==> src/rtl/hazard_ctrl_unit.sv <==
// hazard_ctrl_unit: pipeline sequencing controller for IF, IF/ID and ID/EX.
// Resolves data-memory wait states, taken branches, load-use hazards and HALT
// into PC / IF/ID enables, an IF/ID flush and an ID/EX bubble, and keeps
// saturating stall and flush cycle counters.
module hazard_ctrl_unit #(
  parameter int REG_W        = 5,
  parameter int FLUSH_CYCLES = 1,
  parameter int CNT_W        = 16
) (
  input  logic             clk,
  input  logic             rst,
  input  logic [REG_W-1:0] ID_Rs,
  input  logic [REG_W-1:0] ID_Rt,
  input  logic             EX_MemRead,
  input  logic [REG_W-1:0] EX_RegRd,
  input  logic             BranchTaken,
  input  logic             DM_Busy,
  input  logic             Halt_Req,
  output logic             PC_WriteEnable,
  output logic             IF_ID_WriteEnable,
  output logic             IF_ID_Flush,
  output logic             ID_EX_Bubble,
  output logic             Halted,
  output logic [CNT_W-1:0] StallCount,
  output logic [CNT_W-1:0] FlushCount
);

  typedef enum logic [1:0] {RUN, FLUSH, HALT} state_t;

  // Remaining flush cycles loaded when a branch opens a multi-cycle flush window.
  localparam logic [3:0] FLUSH_INIT = 4'(FLUSH_CYCLES - 1);

  state_t     state;
  logic [3:0] flush_left;
  logic       load_use;
  logic       stall_inc;
  logic       flush_inc;

  assign load_use = EX_MemRead && (EX_RegRd != '0) &&
                    ((EX_RegRd == ID_Rs) || (EX_RegRd == ID_Rt));

  // Decode the control outputs for the current cycle; everything is forced low while in reset.
  always_comb begin
    PC_WriteEnable    = 1'b0;
    IF_ID_WriteEnable = 1'b0;
    IF_ID_Flush       = 1'b0;
    ID_EX_Bubble      = 1'b0;
    Halted            = 1'b0;
    stall_inc         = 1'b0;
    flush_inc         = 1'b0;
    if (!rst) begin
      unique case (state)
        RUN: begin
          if (DM_Busy) begin
            stall_inc = 1'b1;
          end else if (BranchTaken) begin
            PC_WriteEnable    = 1'b1;
            IF_ID_WriteEnable = 1'b1;
            IF_ID_Flush       = 1'b1;
            ID_EX_Bubble      = 1'b1;
            flush_inc         = 1'b1;
          end else if (load_use) begin
            ID_EX_Bubble = 1'b1;
            stall_inc    = 1'b1;
          end else if (Halt_Req) begin
            ID_EX_Bubble = 1'b1;
          end else begin
            PC_WriteEnable    = 1'b1;
            IF_ID_WriteEnable = 1'b1;
          end
        end
        FLUSH: begin
          if (DM_Busy) begin
            stall_inc = 1'b1;
          end else begin
            PC_WriteEnable    = 1'b1;
            IF_ID_WriteEnable = 1'b1;
            IF_ID_Flush       = 1'b1;
            ID_EX_Bubble      = 1'b1;
            flush_inc         = 1'b1;
          end
        end
        HALT: begin
          ID_EX_Bubble = 1'b1;
          Halted       = 1'b1;
        end
        default: ;
      endcase
    end
  end

  // Sequencer state and flush countdown; a frozen (DM_Busy) cycle leaves both untouched.
  always_ff @(posedge clk or posedge rst) begin
    if (rst) begin
      state      <= RUN;
      flush_left <= 4'd0;
    end else begin
      unique case (state)
        RUN: begin
          if (!DM_Busy) begin
            if (BranchTaken) begin
              if (FLUSH_CYCLES > 1) begin
                state      <= FLUSH;
                flush_left <= FLUSH_INIT;
              end
            end else if (!load_use && Halt_Req) begin
              state <= HALT;
            end
          end
        end
        FLUSH: begin
          if (!DM_Busy) begin
            flush_left <= flush_left - 4'd1;
            if (flush_left == 4'd1) begin
              state <= RUN;
            end
          end
        end
        HALT: state <= HALT;
        default: state <= RUN;
      endcase
    end
  end

  // Saturating performance counters; they stick at all-ones instead of wrapping.
  always_ff @(posedge clk or posedge rst) begin
    if (rst) begin
      StallCount <= '0;
      FlushCount <= '0;
    end else begin
      if (stall_inc && (StallCount != '1)) begin
        StallCount <= StallCount + CNT_W'(1);
      end
      if (flush_inc && (FlushCount != '1)) begin
        FlushCount <= FlushCount + CNT_W'(1);
      end
    end
  end

endmodule

==> config.mk <==
export PLATFORM = ihp-sg13g2
export DESIGN_NAME = hazard_ctrl_unit
export DESIGN_NICKNAME = d
export VERILOG_FILES = /design/src/rtl/hazard_ctrl_unit.sv
export SDC_FILE = /design/constraint.sdc
export NUM_CORES = 1
export LEC_CHECK = 0
export BUFFER_PORTS_ARGS = -buffer_cell sg13g2_buf_2
export CAP_MARGIN = 20
export CORE_UTILIZATION = 56
export CTS_CLUSTER_DIAMETER = 30
export DETAILED_ROUTE_END_ITERATION = 10
export GPL_TIMING_DRIVEN = 0
export PLACE_DENSITY = 0.87
export SETUP_SLACK_MARGIN = 0.2
export SYNTH_ARGS = -nofsm -noshare
export SYNTH_HDL_FRONTEND = slang
export SYNTH_SLANG_ARGS = --single-unit
export TNS_END_PERCENT = 1
==> constraint.sdc <==
create_clock -name clk -period 2.3 [get_ports clk]
set_input_delay 0.23 -clock clk [delete_from_list [all_inputs] [get_ports clk]]
set_output_delay 0.23 -clock clk [all_outputs]
set_load 0.02 [all_outputs]
==> flow_summary.ini, run 1 <==
[die]
taps = 0
initial_core_util = 0.5817
ioPinCount = 58
dieArea_mm2 = 0.01189
core_mm2 = 0.005274
die_w_um = 109.0
rows = 19
die_h_um = 109.0

[cells_and_area]
multi_input_area_mm2 = 0.001383
antenna_cells = 0
n_fill_cell = 250
drive_gt1_frac = 0.2932
nNetsFinal = 265
regArea_mm2 = 0.001617
layout_commonest_cell = buf_2
areaGrowthSynthToFinish_pct = 24.01
layout_common_cells = 58 x buf_2, 33 x dfrbpq_1, 22 x xnor2_1, 15 x nor2_1
final_cells = 249

[logic_synthesis]
synth_mux_area_frac = 0.01183
ys_types = 29
ys_ff_latch = 33
synth_top_area_share = 0.5269
synth_compound_area_frac = 0.04493
ys_warn_count = 1
ys_seq_area_frac = 0.5269
synth_area_leader_cell = dfrbpq_1
syn_avg_cell_area_um2 = 18.15
synth_comb_area_leader = simple AND/OR/NAND/NOR gates
synth_xor_area_frac = 0.1703
synthesis.area_mm2 = 0.003068
netlist_instances = 169
ys.flop_type = dfrbpq_1
yosys.area_share.simple = 0.2235
synth_nets = 190
ys_top_cells_by_area = dfrbpq_1 53%, xnor2_1 10%, xor2_1 6.6%

[detailed_routing]
wl_per_cell_um = 23.63
wirelength_um = 5885
via_per_inst = 5.394
drc_errors = 0
dr.pass1.iters = 4
vias = 1343
postRouteAntennaNets = 0
drtIter0Drc = 72

[sta]
worst_slack_ns = 0.8703
skew_ns = 0.005887
rsz0062_at_grt = no
max_slew_margin = 0.8400
fin_crit_ns = 1.430
finalHoldViolCount = 0
tightest_slew_ns = 0.4012
finalSetupViolCount = 0
max_freq_ghz = 0.6994
drv_fanout = 0
finalMaxSlewViolations = 0
fin_crit_sh = 0.6216
finalSetupTns_ns = 0

[setup_path]
end_kind = register
startpoint_type = register
path_max_fanout = 7
cp.arrival_ns = 1.52
crit_slowest_cell = o21ai_1
crit_required_ns = 2.39
crit_chain = and4_1 > nand4_1 > o21ai_1 > nor3_2 > nand2_2 > xnor2_1
cpPeakStageDelay_ns = 0.40
worstSetupPathType = register to register

[global_routing]
grt_overflow = 0
antenna_found_initial = 0
top_usage_layer = Metal2
grt_util_metal4 = 0
track_usage = 0.07242
use_metal3 = 0.1028
first_global_vias = 1418
grtUsagemetal2 = 0.2005
grt_pass1_wl_um = 9432
grt_max_degree = 9

[pwr]
leakagePower_nw = 112.6
p_per_area_mw_per_mm2 = 333.1
ir_drop_mv = 2.429

[clocking]
postCtsHoldBufs = 0
clock_latency_ns = 0.22
root_buffer = buf_4
cts_buffer_depth = 2
postCtsSetupBuffers = 0
path_clk_slew_ns = 0.04
cts_sinks = 33
htree_levels = 3
cts_resized = 0
cts_buffers = 9
cts_tree = built

[hold_path]
min_path_type = input pin to register

[place]
gp_congestion = 0.5868
post-place-cells = 233
hpwl_um = 4673
io_buffers = 57
post-place-ws_ns = 0.6600

[job]
max-cap-violations = 0

[run_status]
status = finished, final reports clean
==> metal layers <==
| layer | share of wire | vias to the layer above | routed length [um] |
|---|---|---|---|
| Metal1 | - | 752 | - |
| Metal2 | 0.59 | 574 | 3471 |
| Metal3 | 0.40 | 14 | 2345 |
| Metal4 | 0.0065 | 3 | 38 |
| Metal5 | 0.0053 | - | 31 |
==> layout make-up <==
class                           count  area share
Clock buffer                        9     0.03433
Clock inverter                      7     0.01001
Sequential cell                    33      0.4249
Inverter                            8     0.01192
Buffer                              3    0.006199
Multi-Input combinational cell    125      0.3634
Timing Repair Buffer               64      0.1493
==> flip-flops by register name, summed over array words and instances, names as in the netlist <==
name        count
FlushCount     16
StallCount     16
state           1
==> report_power, final <==
group	switching [W]	internal, W
Sequential	0.0000300	0.000823
Clock	0.000141	0.000152
Combinational	0.0000654	0.0000559
Total	0.000236	0.00103
==> synth_stat cells (2+ instances only) <==
master    number
xnor2_1       22
a21oi_1        3
a21o_1         2
nand4_1        7
and2_1         9
nand2_1       12
mux2_1         2
dfrbpq_1      33
xor2_1        14
nor3_1         4
inv_1          7
and3_1         2
buf_1          2
nand3_1       13
nor2b_1        2
o21ai_1        5
and4_1         4
nor2_1        15
==> critical path, delay by kind of cell (launching register included) <==
family | cells | cell delay (ns)
and+or+nand+nor | 4 | 0.59
AOI/OAI and AO/OA | 1 | 0.40
DFF | 1 | 0.24
xor gates and xnor gates | 1 | 0.08
==> final timing paths <==
kind	to	from	depth (start not counted)	slack, ns
setup / recovery	FlushCount[5]	FlushCount[1]	6	0.87
hold / removal	state[1]	DM_Busy	3	0.26
setup reg to reg	FlushCount[5]	FlushCount[1]	6	0.87
hold reg to reg	FlushCount[5]	FlushCount[5]	1	0.29
max in group asynchronous	FlushCount[12]	rst	4	1.61
min in group asynchronous	StallCount[6]	rst	3	0.39
==> kinds of logic (layout without fill, tap and decap cells) <==
group	Yosys count	count (layout)
buf+inv	11	91
mux	2	2
xor+xnor	36	36
flops	33	33
compound gates	13	13
simple gates	74	74
==> through the flow <==
step | area (um2) | hold slack, ns | utilization | total power (W)
after floorplan | 3068 | 0.2975 | - | 0.0009200
after global placement | 3585 | 0.2799 | 0.6797 | 0.0009798
after detailed placement | 3636 | 0.2834 | 0.6894 | 0.0009839
after CTS | 3805 | 0.2484 | 0.7214 | 0.001275
after global routing | 3805 | 0.2457 | 0.7214 | 0.001309
final | 3805 | 0.2554 | 0.7214 | 0.001267
No activity file was read; power rests on OpenSTA's default activity.
==> run 2, diff against run 1 <==
- CORE_UTILIZATION: 56 -> 47
- PLACE_DENSITY: 0.87 -> 0.78
- clock period: 2.3 -> 1.2 ns (I/O delays scaled with it)
==> run 2 against run 1 <==
  * The run now ends with negative setup slack unresolved
  * Global-route usage down 0.46 points
  * Sequential cell count unchanged
  * Combinational power grew 130%
  * Worst setup slack lost 0.90 ns
  * Utilization fell by 8.3 points
  * Largest cell class unchanged
==> flow_summary.ini, run 2 (synthesis gave the netlist of run 1 again) <==
[cells_and_area]
nNetsFinal = 286
reg.largest.list = FlushCount x16, StallCount x16, state x1
final_cells = 270
areaGrowthSynthToFinish_pct = 32.29
regArea_mm2 = 0.001638
drive_gt1_frac = 0.3704
layout_commonest_cell = buf_2
layout_common_cells = 60 x buf_2, 23 x buf_1, 22 x xnor2_1, 21 x dfrbpq_1
n_fill_cell = 325
antenna_cells = 0
multi_input_area_mm2 = 0.001413

[setup_path]
cpPeakStageDelay_ns = 0.19
crit_family = simple AND/OR/NAND/NOR gates
end_kind = register
crit_chain = and4_1 > nand4_1 > buf_4 > or2_2 > nor2_2 > nand4_1 > xnor2_1
startpoint_type = register
r2r-end = FlushCount[12]
critical_path_buf_inv_count = 1
crit_required_ns = 1.30
crit_slowest_cell = dfrbpq_2
cp.arrival_ns = 1.33
reg2reg_slack_ns = -0.03
r2r_start = FlushCount[0]
path_max_fanout = 4
worstSetupStartpoint = FlushCount[0]
worstSetupPathType = register to register
r2r_cells = 7
critPathMostFrequentCell = nand4_1

[place]
hpwl_um = 4585
post-place-ws_ns = -0.3145
gp_congestion = 0.5795
post-place-cells = 233
io_buffers = 57

[clocking]
postCtsHoldBufs = 0
cts_tree = built
root_buffer = buf_4
cts_buffers = 9
htree_levels = 3
cts_sinks = 33
path_clk_slew_ns = 0.04
clock_latency_ns = 0.22
cts_buffer_depth = 2

[global_routing]
grt_max_degree = 9
grt_pass1_wl_um = 10110
track_usage = 0.06784
first_global_vias = 1516
antenna_found_initial = 0
grt_overflow = 0

[sta]
tightest_slew_ns = 0.2371
finalSetupViolCount = 3
fin_crit_sh = 1.026
finalMaxSlewViolations = 0
max_freq_ghz = 0.8120
drv_fanout = 0
fin_crit_ns = 1.231
finalHoldViolCount = 0
worst_slack_ns = -0.03149
max_slew_margin = 0.9054
rsz0062_at_grt = yes
finalSetupTns_ns = -0.04389
skew_ns = 0.006221

[die]
core_mm2 = 0.006363
dieArea_mm2 = 0.01341
initial_core_util = 0.4822
die_w_um = 115.8
ioPinCount = 58
die_h_um = 115.8
rows = 21
taps = 0

[hold_path]
hold_depth = 3
min_from = DM_Busy
min_path_type = input pin to register
min_to = state[1]

[detailed_routing]
dr.pass1.iters = 4
wl_metal2_um = 3635
drtIter0Drc = 83
postRouteAntennaNets = 0
wl_metal3_um = 2695
drc_errors = 0
wirelength_um = 6434
via_per_inst = 5.385
wl_per_cell_um = 23.83
wl_metal4_um = 104
vias = 1454

[pwr]
leakagePower_nw = 168.2
ir_drop_mv = 4.293
p_per_area_mw_per_mm2 = 610.3

[job]
max-cap-violations = 0

[run_status]
violations = negative setup slack
status = finished, violations left
-- run 2: cell count changes in the layout (fill, tap and decap cells not counted), moves of 3 or more --
| cell | previous run | this run |
|---|---|---|
| and2_1 | 9 | 6 |
| and2_2 | 0 | 3 |
| buf_4 | 9 | 13 |
| buf_1 | 9 | 23 |
| dfrbpq_1 | 33 | 21 |
| dfrbpq_2 | 0 | 12 |
-- run 2: how the worst max path moves through the flow --
stage / cells past startpoint / endpoint
floorplan: 6 / FlushCount[5]
global placement: 6 / FlushCount[5]
detailed placement: 10 / StallCount[1]
CTS: 7 / FlushCount[12]
global route: 7 / FlushCount[12]
finish: 7 / FlushCount[12]
-- run 2: power by group --
part,internal (W),switching (W)
Clock,0.000292,0.000280
Sequential,0.00159,0.0000402
Combinational,0.000120,0.000154
Total,0.00200,0.000475
-- run 2: repair_timing --
item / CTS / global route
resized for setup: 12 / 13
setup buffers: 20 / 1
setup endpoints to repair: 35 / 36
pin swaps: 12 / 30
-- run 2: per-layer routing --
metal   GRT usage  part of all wire  vias up
Metal4          0             0.016        0
Metal5          0                 0        -
Metal2     0.1904              0.56      633
Metal3    0.09399              0.42       29
Metal1          -                 -      792
-- run 2: final cells by class --
type	count	share of cell area
clock inverters	7	0.009388
clock buffers	9	0.03219
inverters	8	0.01118
multi-input cells	125	0.3482
plain buffers	3	0.006258
repair buffers	85	0.1891
flip-flops and latches	33	0.4037
-- run 2: stage by stage --
stage          area, um2  utilization  hold WS (ns)  power, W
2_1_floorplan       3075            -        0.2783  0.001770
3_3_place_gp        3593       0.5646        0.2794  0.001887
3_5_place_dp        3643       0.5726        0.2859  0.001896
4_1_cts             4003       0.6290        0.1444  0.002478
5_1_grt             4059       0.6379        0.1442  0.002567
6_report            4059       0.6379        0.1510  0.002477
-- run 2: worst register-to-register path, delay by kind of cell (launching register included) --
family        cells  stage delay [ns]
xor+xnor          1             0.11
simple gates      5             0.69
flops             1             0.19
buf+inv           1             0.12
==> run 3, diff against run 2 <==
==> constraint.sdc (replaced) <==
create_clock -name clk -period 1.2 [get_ports clk]
set_input_delay 0.24 -clock clk [delete_from_list [all_inputs] [get_ports clk]]
set_output_delay 0.24 -clock clk [all_outputs]
set_load 0.02 [all_outputs]
==> run 3 against run 2 <==
  * The flow still finishes with violations (negative setup slack)
  * Cell area grew 0.58%
  * Combinational power fell by 7.6%
  * Maximum frequency decreased by 6.4%
  * Critical path depth grew 1
  * Utilization grew 0.37 points
  * Sequential power about the same
  * Largest cell class unchanged
==> flow_summary.ini, run 3 (synthesis gave the netlist of run 1 again) <==
[hold_path]
hold_depth = 3
min_path_type = input pin to register

[setup_path]
reg2reg_slack_ns = -0.06
cp.arrival_ns = 1.08
crit_slowest_cell = or4_1
worstSetupPathType = input pin to primary output
r2r-end = FlushCount[12]
end_kind = primary output
startpoint_type = input pin
r2r_cells = 6
crit_family = simple AND/OR/NAND/NOR gates
critical_path_depth = 8
cpPeakStageDelay_ns = 0.20
crit_end = PC_WriteEnable
worstSetupStartpoint = EX_RegRd[1]
critical_path_buf_inv_count = 3
crit_chain = buf_16 > or4_1 > o21ai_1 > nor2_2 > o21ai_1 > and2_2 > buf_8 > buf_8
r2r_start = FlushCount[2]
crit_required_ns = 0.96
path_max_fanout = 3

[die]
initial_core_util = 0.4822
taps = 0
die_h_um = 115.8
core_mm2 = 0.006363
rows = 21
ioPinCount = 58
dieArea_mm2 = 0.01341
die_w_um = 115.8

[pwr]
leakagePower_nw = 167.4
ir_drop_mv = 4.656
switching_share = 0.1879
power_frac_seq = 0.667
p_int_w = 0.002000
power.share.combinational = 0.103
power.total_w = 0.002462
power.share.clock = 0.230
power_switching_w = 0.0004627
p_per_area_mw_per_mm2 = 603.2

[detailed_routing]
wl_per_cell_um = 23.49
wl_metal4_um = 29
drtIter0Drc = 70
dr.pass1.iters = 4
wl_metal3_um = 2521
postRouteAntennaNets = 0
drc_errors = 0
vias = 1332
wl_metal2_um = 3415
via_per_inst = 5.244
wirelength_um = 5967

[global_routing]
grt_pass1_wl_um = 9504
grt_overflow = 0
track_usage = 0.06385
grt_max_degree = 9
antenna_found_initial = 0
first_global_vias = 1430

[clocking]
htree_levels = 3
path_clk_slew_ns = 0.04
root_buffer = buf_4
cts_tree = built
cts_buffer_depth = 2
cts_sinks = 33
cts_buffers = 9
clock_latency_ns = 0.22

[sta]
finalSetupViolCount = 14
finalSetupTns_ns = -0.7684
finalMaxSlewViolations = 0
rsz0062_at_grt = yes
max_slew_margin = 0.9080
fin_crit_ns = 1.315
skew_ns = 0.007409
finalHoldViolCount = 0
fin_crit_sh = 1.096
whs_ns = 0.2769
max_freq_ghz = 0.7602
worst_slack_ns = -0.1155
tightest_slew_ns = 0.2308
drv_fanout = 0

[cells_and_area]
reg.largest.list = FlushCount x16, StallCount x16, state x1
drive_gt1_frac = 0.3780
areaGrowthSynthToFinish_pct = 33.06
fin_area_mm2 = 0.004082
nNetsFinal = 270
layout_commonest_cell = buf_2
fin_util = 0.6416
multi_input_area_mm2 = 0.001415
layout_common_cells = 55 x buf_2, 24 x dfrbpq_1, 22 x xnor2_1, 14 x xor2_1, 14 x inv_1
regArea_mm2 = 0.001633
antenna_cells = 0
n_fill_cell = 334

[place]
place_area_mm2 = 0.003643
hpwl_um = 4585
gp_congestion = 0.5795
io_buffers = 57

[job]
max-cap-violations = 0

[run_status]
status = finished, violations left
violations = negative setup slack
-- run 3: cell types whose count changed in the layout (fill, tap and decap cells not counted), moves of 3 or more --
cell / previous run / this run
dfrbpq_2: 12 / 9
dfrbpq_1: 21 / 24
buf_4: 13 / 10
buf_1: 23 / 7
buf_2: 60 / 55
buf_8: 1 / 7
-- run 3: power groups by stage --
stage	logic, W	registers, W	clock network [W]
finish	0.000254	0.00164	0.000566
global route	0.000277	0.00165	0.000626
global placement	0.000226	0.00166	0
floorplan	0.0000762	0.00169	0
CTS	0.000250	0.00164	0.000583
detailed placement	0.000237	0.00166	0
-- run 3: routing by layer --
| metal | track usage | part of all wire |
|---|---|---|
| Metal2 | 0.1770 | 0.57 |
| Metal3 | 0.09008 | 0.42 |
| Metal5 | 0 | 0 |
| Metal4 | 0 | 0.0049 |
-- run 3: what timing repair did --
| action | in CTS | in global routing |
|---|---|---|
| gates cloned | 0 | 0 |
| endpoints found under the setup margin | 36 | 45 |
| pin swaps | 25 | 13 |
| setup buffers | 3 | 2 |
| resized for setup | 21 | 10 |
| hold buffers | 0 | 0 |
-- run 3: per-stage QoR --
step	cells	setup WS [ns]
2_1_floorplan	169	-0.04604
4_1_cts	252	-0.1150
6_report	254	-0.1155
3_3_place_gp	226	-0.2811
5_1_grt	254	-0.2003
3_5_place_dp	233	-0.4345
-- run 3: final cells by class --
| type | instances | share of cell area |
|---|---|---|
| clock buffer | 9 | 0.03200 |
| buffer | 3 | 0.01511 |
| inverter | 8 | 0.01111 |
| multi-input combinational | 125 | 0.3467 |
| sequential | 33 | 0.4000 |
| timing repair buffer | 69 | 0.1858 |
| clock inverter | 7 | 0.009333 |
-- run 3: worst min path at each step --
stage	startpoint	endpoint	slack (ns)
final	DM_Busy	state[1]	0.28
after global routing	DM_Busy	state[1]	0.27
after CTS	DM_Busy	state[1]	0.27
after detailed placement	FlushCount[12]	FlushCount[12]	0.29
after global placement	FlushCount[5]	FlushCount[5]	0.28
after floorplan	state[1]	state[1]	0.30
-- run 3: worst min-delay path, cell delays in order --
cell and delay (ns):
buf_2 0.08, nor2b_1 0.04, a21o_1 0.11
